**src/rtl/mux_pkg.sv**
```systemverilog
// Shared constants and helpers for the N:1 streaming multiplexer.
package mux_pkg;

  localparam logic MODE_FIXED = 1'b0;
  localparam logic MODE_RR    = 1'b1;

  // Bit offset of channel k inside a packed {ch[N-1], ..., ch[0]} bus.
  function automatic int chan_lo(input int k, input int data_w);
    return k * data_w;
  endfunction

endpackage

```
**src/rtl/rr_arbiter.sv**
```systemverilog
// Combinational round-robin arbiter: grants the first requester after `last`,
// wrapping from N_CH-1 back to 0.
module rr_arbiter #(
  parameter  int N_CH  = 8,
  localparam int SEL_W = $clog2(N_CH)
) (
  input  logic [N_CH-1:0]  req,
  input  logic [SEL_W-1:0] last,
  output logic [SEL_W-1:0] gnt_idx,
  output logic             gnt_valid
);

  int unsigned idx;

  always_comb begin
    gnt_idx   = '0;
    gnt_valid = 1'b0;
    idx       = 0;
    // Offset 1..N_CH visits every channel once, ending on `last` itself.
    for (int i = 1; i <= N_CH; i++) begin
      idx = (int'(last) + i) % N_CH;
      if (!gnt_valid && req[SEL_W'(idx)]) begin
        gnt_valid = 1'b1;
        gnt_idx   = SEL_W'(idx);
      end
    end
  end

endmodule

```
**src/rtl/mux_n_1_seq.sv**
```systemverilog
// N-channel registered multiplexer with valid/ready on every channel and on
// the output; fixed-select or round-robin channel choice.
module mux_n_1_seq
  import mux_pkg::*;
#(
  parameter  int N_CH   = 8,
  parameter  int DATA_W = 8,
  localparam int SEL_W  = $clog2(N_CH)
) (
  input  logic                     clk,
  input  logic                     rst,
  input  logic                     mode,
  input  logic [SEL_W-1:0]         sel,
  input  logic [N_CH*DATA_W-1:0]   in_data,
  input  logic [N_CH-1:0]          in_valid,
  output logic [N_CH-1:0]          in_ready,
  output logic [DATA_W-1:0]        out_data,
  output logic [SEL_W-1:0]         out_ch,
  output logic                     out_valid,
  input  logic                     out_ready
);

  // Handshake: a transfer happens on a rising edge where valid && ready are
  // both high. Producers hold valid and data stable until that edge. in_ready
  // depends combinationally on in_valid, mode, sel and out_ready.

  logic [DATA_W-1:0] ch_data [N_CH];
  logic [SEL_W-1:0]  last_q, last_d;
  logic [DATA_W-1:0] out_data_q, out_data_d;
  logic [SEL_W-1:0]  out_ch_q, out_ch_d;
  logic              out_valid_q, out_valid_d;

  logic [SEL_W-1:0]  rr_idx;
  logic              rr_valid;
  logic [SEL_W-1:0]  g_idx;
  logic              g_valid;
  logic              ld;
  logic              accept;

  for (genvar k = 0; k < N_CH; k++) begin : g_slice
    assign ch_data[k] = in_data[chan_lo(k, DATA_W) +: DATA_W];
  end

  rr_arbiter #(.N_CH(N_CH)) u_arb (
    .req       (in_valid),
    .last      (last_q),
    .gnt_idx   (rr_idx),
    .gnt_valid (rr_valid)
  );

  always_comb begin
    g_idx   = '0;
    g_valid = 1'b0;
    if (mode == MODE_RR) begin
      g_idx   = rr_idx;
      g_valid = rr_valid;
    end else begin
      // Out-of-range selects (non-power-of-two N_CH) never win a grant.
      g_idx   = sel;
      g_valid = (int'(sel) < N_CH) && in_valid[sel];
    end
  end

  assign ld       = !out_valid_q || out_ready;
  assign accept   = ld && g_valid && !rst;
  assign in_ready = accept ? (N_CH'(1) << g_idx) : '0;

  always_comb begin
    last_d      = last_q;
    out_data_d  = out_data_q;
    out_ch_d    = out_ch_q;
    out_valid_d = out_valid_q;
    if (ld) begin
      out_valid_d = g_valid;
      if (g_valid) begin
        out_data_d = ch_data[g_idx];
        out_ch_d   = g_idx;
        last_d     = g_idx;
      end
    end
  end

  always_ff @(posedge clk) begin
    if (rst) begin
      last_q      <= SEL_W'(N_CH - 1);
      out_data_q  <= '0;
      out_ch_q    <= '0;
      out_valid_q <= 1'b0;
    end else begin
      last_q      <= last_d;
      out_data_q  <= out_data_d;
      out_ch_q    <= out_ch_d;
      out_valid_q <= out_valid_d;
    end
  end

  assign out_data  = out_data_q;
  assign out_ch    = out_ch_q;
  assign out_valid = out_valid_q;

endmodule

```
**config.mk**
```make
export PLATFORM = asap7
export DESIGN_NAME = mux_n_1_seq
export DESIGN_NICKNAME = d
export VERILOG_FILES = /design/src/rtl/mux_pkg.sv /design/src/rtl/rr_arbiter.sv /design/src/rtl/mux_n_1_seq.sv
export SDC_FILE = /design/constraint.sdc
export NUM_CORES = 1
export LEC_CHECK = 0
export ABC_AREA = 1
export ABC_CLOCK_PERIOD_IN_PS = 1115
export BUFFER_PORTS_ARGS = -buffer_cell BUFx2_ASAP7_75t_R
export CELL_PAD_IN_SITES_DETAIL_PLACEMENT = 1
export CELL_PAD_IN_SITES_GLOBAL_PLACEMENT = 1
export CORE_AREA = 1 1 12 12.2
export CORNER = BC
export DETAILED_ROUTE_END_ITERATION = 10
export DIE_AREA = 0 0 13 13.2
export PLACE_DENSITY_LB_ADDON = 0.1
export REMOVE_ABC_BUFFERS = 1
export SLEW_MARGIN = 20
export SYNTH_ARGS = -nofsm -noshare
export SYNTH_HDL_FRONTEND = slang
export SYNTH_HIERARCHICAL = 1
export SYNTH_MINIMUM_KEEP_SIZE = 0
export SYNTH_SLANG_ARGS = --single-unit
```
**constraint.sdc**
```tcl
# times in ps, capacitances in fF
create_clock -name clk -period 1115 [get_ports clk]
set_input_delay 0 -clock clk [delete_from_list [all_inputs] [get_ports clk]]
set_output_delay 0 -clock clk [all_outputs]
set_load 5 [all_outputs]
```
Yosys cells after proc, flatten, opt, wreduce, memory -nomap -nowiden

Cells that the tools add are included.

Word-level logic and storage cells: 84
Register bits: 15
Output and inout port bits: 20

$lt $le $gt $ge: 10
Shift operators: 1
Bitwise gates (word level): 1
Add/subtract/negate cells: 8
Muxes and demuxes: 40
Reduce and logical (&&, ||, !) cells: 20

Operators by type and width:

| kind                                                                 | number |
|---|---|
| 3-bit by 4-bit < comparator with 1-bit output, second input constant | 9 |
| 1-bit binary-select mux with 3-bit select                            | 9 |
| 3-bit 2-to-1 mux                                                     | 9 |
| 8-bit binary-select mux with 3-bit select                            | 1 |
| 8-bit 2-to-1 mux                                                     | 3 |
| 1-bit 2-to-1 mux                                                     | 18 |
| 3-bit adder, second input constant                                   | 4 |
| 1-bit logical AND                                                    | 9 |
| 1-bit logical NOT                                                    | 9 |
| 1-bit by 3-bit << shifter with 8-bit output, first input constant    | 1 |
| 3-bit by 1-bit adder with 3-bit output, second input constant        | 2 |
| 3-bit by 2-bit adder with 3-bit output, second input constant        | 2 |
| 4-bit >= comparator, second input constant                           | 1 |
| 3-bit NOT with 4-bit output                                          | 1 |
| 2-bit AND reduction                                                  | 1 |
| 1-bit logical OR                                                     | 1 |

Logic depth before layout (Yosys ltp)

Depth in word-level cells: 30
Mapped depth: 25

Modules after synthesis

Netlist, hierarchy kept.

Modules (own cells, without submodules):

| module      | cells each | area each (µm²) | sequential area each (µm²) | instances |
|---|---|---|---|---|
| mux_n_1_seq | 280        | 32.076          | 4.374                      | 1 |
| rr_arbiter  | 155        | 15.236          | 0.000                      | 1 |

Worst setup path before layout

No wires, ideal clock.

Path type: register to register
From: register last_q[0]
To: register out_data_q[1] (netlist: out_data[1])
Buffers on the path: 2
Period minus slack after synthesis: 373.4 ps
Cell stages (with the launch flop): 23
Setup slack: 741.6 ps
Library setup time: 15.4 ps
Required time: 1099.6 ps
Data arrival time: 358.0 ps
Cell sequence: DFFHQNx1 -> INVx1 -> BUFx6f -> NAND2x1 -> XOR2x2 -> INVx1 -> OAI21x1 -> NAND2x2 -> NOR2x2 -> NAND3x2 -> NOR2x2 -> NAND2x2 -> NOR3x2 -> NAND2x2 -> NAND2x2 -> NAND2x1 -> OAI21x1 -> BUFx2 -> AOI21x1 -> OAI21x1 -> NAND2x1 -> NOR2x1 -> NOR2x2

Cells in the longest elaborated chain, start to end: 30
Elaborated cells on any way between the ends: 61
Classes of those cells: add/sub (8); mux (37); bitwise (1); reduce/logical (15)

RTL lines:

| element                                                 | RTL line          | RTL |
|---|---|---|
| start, declared                                         | mux_n_1_seq.sv:28 | `logic [SEL_W-1:0] last_q, last_d;` |
| start signal, assigned                                  | mux_n_1_seq.sv:85 | `last_q <= SEL_W'(N_CH - 1);` |
| start signal, assigned                                  | mux_n_1_seq.sv:90 | `last_q <= last_d;` |
| 3-bit by 1-bit adder with 3-bit output                  | rr_arbiter.sv:21  | `idx = (int'(last) + i) % N_CH;` |
| 1-bit binary-select mux with 3-bit select               | rr_arbiter.sv:22  | `if (!gnt_valid && req[SEL_W'(idx)]) begin` |
| 1-bit 2-to-1 mux (implied by the code)                  | rr_arbiter.sv:22  |  |
| 1-bit 2-to-1 mux                                        | rr_arbiter.sv:22  |  |
| 1-bit logical NOT                                       | rr_arbiter.sv:22  |  |
| 1-bit logical AND                                       | rr_arbiter.sv:22  |  |
| 1-bit 2-to-1 mux                                        | rr_arbiter.sv:22  |  |
| 1-bit logical NOT                                       | rr_arbiter.sv:22  |  |
| [... 14 more ...]                                       | -                 |  |
| 1-bit logical NOT                                       | rr_arbiter.sv:22  |  |
| 1-bit logical AND                                       | rr_arbiter.sv:22  |  |
| 3-bit 2-to-1 mux (*)                                    | rr_arbiter.sv:22  |  |
| net rr_idx[1]                                           | mux_n_1_seq.sv:33 | `logic [SEL_W-1:0] rr_idx;` |
| 3-bit 2-to-1 mux (*)                                    | mux_n_1_seq.sv:54 | `if (mode == MODE_RR) begin` |
| 3-bit NOT with 4-bit output (implied by the code) (*)   | mux_n_1_seq.sv:76 | `out_data_d = ch_data[g_idx];` |
| 8-bit binary-select mux with 3-bit select (*)           | mux_n_1_seq.sv:76 |  |
| 8-bit 2-to-1 mux (implied by the code) (*) (2 in a row) | mux_n_1_seq.sv:76 |  |
| end signal, assigned                                    | mux_n_1_seq.sv:91 | `out_data_q <= out_data_d;` |
| end, declared                                           | mux_n_1_seq.sv:29 | `logic [DATA_W-1:0] out_data_q, out_data_d;` |

The timed path passes the listed nets; every way through them passes the cells marked *. The select of a mux whose other input is x is not followed.
A chain may end at the register's enable or synchronous reset.

Final worst setup path

From: register last_q[0]
To: output in_ready[7]

Elaborated cells on any way between the ends: 60
Classes of those cells: add/sub (8); shift (1); mux (35); reduce/logical (16)

RTL lines:

| element                                         | RTL line          | RTL |
|---|---|---|
| 3-bit by 1-bit adder with 3-bit output          | rr_arbiter.sv:21  |  |
| 1-bit binary-select mux with 3-bit select       | rr_arbiter.sv:22  |  |
| 1-bit 2-to-1 mux (implied by the code)          | rr_arbiter.sv:22  |  |
| 1-bit 2-to-1 mux                                | rr_arbiter.sv:22  |  |
| 1-bit logical NOT                               | rr_arbiter.sv:22  |  |
| 1-bit logical AND                               | rr_arbiter.sv:22  |  |
| 1-bit 2-to-1 mux                                | rr_arbiter.sv:22  |  |
| 1-bit logical NOT                               | rr_arbiter.sv:22  |  |
| [... 13 more ...]                               | -                 |  |
| 1-bit 2-to-1 mux                                | rr_arbiter.sv:22  |  |
| 1-bit logical NOT                               | rr_arbiter.sv:22  |  |
| 1-bit logical AND                               | rr_arbiter.sv:22  |  |
| 3-bit 2-to-1 mux (*)                            | rr_arbiter.sv:22  |  |
| net rr_idx[1]                                   | mux_n_1_seq.sv:33 |  |
| 3-bit 2-to-1 mux (*)                            | mux_n_1_seq.sv:54 |  |
| 1-bit by 3-bit << shifter with 8-bit output (*) | mux_n_1_seq.sv:66 | `assign in_ready = accept ? (N_CH'(1) << g_idx) : '0;` |
| 8-bit 2-to-1 mux (*)                            | mux_n_1_seq.sv:66 |  |
| end, declared                                   | mux_n_1_seq.sv:16 | `output logic [N_CH-1:0] in_ready,` |

Marked as above.

==> impl_metrics.env <==
export IMPL_chipWidth_um=13
export IMPL_crit_path_start_kind="flip-flop"
export IMPL_hp_start="rst"
export IMPL_slew_limit_headroom=0.3963
export IMPL_synth_async_sr_flop_share=0
export IMPL_timing_fmax_mhz=1687
export IMPL_drt_wirelength_per_cell_um=1.957
export IMPL_setup_slack_ps=522.4
export IMPL_numCtsBuffers=3
export IMPL_rsz0062_at_grt="false"
export IMPL_root_buffer="BUFx4"
export IMPL_reg2reg_from="last_q[0]"
export IMPL_synth_top_area_frac=0.2687
export IMPL_holdPathEnd="out_ch[0]"
export IMPL_ir_worst_vdd_mv=2.040
export IMPL_period_share=0.5315
export IMPL_grt_ovfl_total=0
export IMPL_grt_pass1_vias=4043
export IMPL_status="finished clean"
export IMPL_min_path_type="input pin to flip-flop"
export IMPL_crit_fanout=22
export IMPL_crit_arrival_ps=593
export IMPL_setup_tns_ps=0
export IMPL_power_frac_seq=0.092
export IMPL_synth_cells=435
export IMPL_vias=3844
export IMPL_synth_area_leaders="OAI21x1, AOI21x1, NAND2x1"
export IMPL_min_path_cells=4
export IMPL_end_kind="output pin"
export IMPL_cts_tree="built"
export IMPL_yosysWarningCount=33
export IMPL_synth_most_common_cell="OAI21x1"
export IMPL_antenna_cells=0
export IMPL_p_leak_nw=31.95
export IMPL_powerDensity_nw_per_um2=5757
export IMPL_p_clk_frac=0.047
export IMPL_pre_cts_ws_ps=563.3
export IMPL_port_buffers=98
export IMPL_synth_area_um2=47.31
export IMPL_r2r_setup_slack_ps=569
export IMPL_grt_pass1_wl_um=1920
export IMPL_nets=598
export IMPL_die_h_um=13.20
export IMPL_cts_hold_buf=5
export IMPL_min_period_ps=592.6
export IMPL_fin_cells=600
export IMPL_drtIter0Drc=40
export IMPL_postCtsSetupBuffers=0
export IMPL_intPower_mw=0.1296
export IMPL_setup_viol=0
export IMPL_fill_cells=909
export IMPL_drc=0
export IMPL_start_util=0.3899
export IMPL_syn_to_final_growth_pct=16.55
export IMPL_worst_clock_skew_ps=0.8894
export IMPL_htreeDepth=1
export IMPL_drt_total_wl_um=1174
export IMPL_drv_slew=0
export IMPL_path_class="flip-flop to output pin"
export IMPL_via_per_inst=6.407
export IMPL_clk_path_buf_depth=2
export IMPL_avgSynthCellArea_um2=0.1088
export IMPL_firstDrtPassIters=2
export IMPL_gp_congestion=0.5416
export IMPL_rr_worst_depth=21
export IMPL_drive_above_1_share=0.3147
export IMPL_die_area_um2=171.6
export IMPL_core_region_area_um2=121.3
export IMPL_synth_seq_cells=15
export IMPL_hold_viol_final=0
export IMPL_r2r_end="out_data[6]"
export IMPL_ys_flop_type="DFFHQNx1"
export IMPL_cts_sinks=15
export IMPL_synthDistinctLibCells=25
export IMPL_yosysTopAreaCell="OAI21x1"
export IMPL_track_usage=0.08556
export IMPL_clk_latency_ps=38
export IMPL_swShare=0.5917
export IMPL_netSwitchingPower_mw=0.1878
export IMPL_cp_data_required_time_ps=1115
export IMPL_io_pins=99
export IMPL_std_cell_rows=41
export IMPL_tightest_slew_ps=193.2
export IMPL_dp_cells=589
export IMPL_ys_seq_area_frac=0.09245
export IMPL_dp_hpwl_um=955
export IMPL_synth_commonest_cells="OAI21x1, NAND2x1, AOI21x1"
export IMPL_ctsResizeCount=0
export IMPL_grt_max_degree=34
export IMPL_p_comb_frac=0.861
export IMPL_clk_pin_slew_ps=14
export IMPL_cap_violations=0
export IMPL_ant_nets=0
==> stage by stage <==
step	instance area [um2]	util	total power, mW	hold slack, ps
after floorplan	44.31	-	0.2623	-5.266
after global placement	53.93	0.4444	0.3001	17.55
after detailed placement	53.93	0.4444	0.3014	17.42
after CTS	54.68	0.4506	0.3166	0.1035
after global routing	55.14	0.4544	0.3325	2.031
final	55.14	0.4544	0.3175	0.6849
==> power groups by stage <==
stage | Sequential (mW) | Clock [mW] | Combinational, mW
3_5_place_dp | 0.0300 | 0 | 0.271
5_1_grt | 0.0295 | 0.0156 | 0.287
2_1_floorplan | 0.0299 | 0 | 0.232
6_report | 0.0293 | 0.0148 | 0.273
3_3_place_gp | 0.0300 | 0 | 0.270
4_1_cts | 0.0293 | 0.0149 | 0.272
==> placed cells by master (no fill, tap or decap), types with 2 or more instances in the layout <==
cell / instances
AND2x2: 9
AND3x1: 3
AO21x1: 7
AOI21x1: 54
BUFx12: 2
BUFx2: 104
BUFx4: 3
DFFHQNx1: 15
INVx1: 43
INVx2: 4
INVx3: 2
NAND2x1: 67
NAND2x2: 11
NAND3x1: 4
NOR2x1: 50
NOR2x2: 15
NOR3x1: 3
OA21x2: 4
OAI21x1: 109
XOR2x2: 3
==> critical path, stage by stage (launching register included) <==
cell and delay (ps):
DFFHQNx1 35, INVx1 70, XOR2x2 69, INVx6 15, NOR2x2 11, OAI21x1 10
NAND2x2 15, NOR2x2 14, NAND3x2 17, NOR2x2 15, NAND2x2 18, NOR3x2 17
NAND2x2 12, NAND2x2 8, NAND2x1 9, OAI21x1 70, INVx3 63, NOR2x1 24
NAND2x1 14, NOR2x1 13, BUFx2 22
==> routing by layer <==
metal  global-route usage  vias to the layer above  wire (um)
M1                      -                     1576          -
M2                 0.1976                     2032        480
M3                 0.1668                      173        553
M4                0.02429                       63         78
M5                0.02900                        0         61
M6                      0                        0          0
M7                      0                        -          0
==> layout make-up <==
type                    instances  area [um2]  area share
clock buffers                   4      0.3791    0.006875
flip-flops and latches         15       4.374     0.07932
repair buffers                106       8.063      0.1462
inverters                      51       2.479     0.04495
well taps                      82       2.391     0.04336
multi-input cells             342       37.46      0.6793
==> how the worst max path moves through the flow <==
stage / startpoint / cells past startpoint / slack, ps / to
after global routing: last_q[0] / 20 / 495 / in_ready[3]
after CTS: last_q[0] / 20 / 523 / in_ready[7]
after detailed placement: last_q[0] / 21 / 563 / out_data[6]
after global placement: last_q[0] / 21 / 570 / out_data[6]
final: last_q[0] / 20 / 522 / in_ready[7]
after floorplan: last_q[0] / 21 / 616 / out_data[0]
==> sequential cells by signal, summed over array words and instances, names as in the netlist <==
name and flops:
last_q 3, out_ch 3, out_data 8, out_valid 1
==> cell families after synthesis <==
group	Yosys count	share of synthesized area
buffers and inverters	78	0.1159
flip-flops	15	0.09245
XOR/XNOR	4	0.01356
AO/OA/AOI/OAI	174	0.4234
AND/OR/NAND/NOR	164	0.3547
No activity file was read; power rests on OpenSTA's default activity.
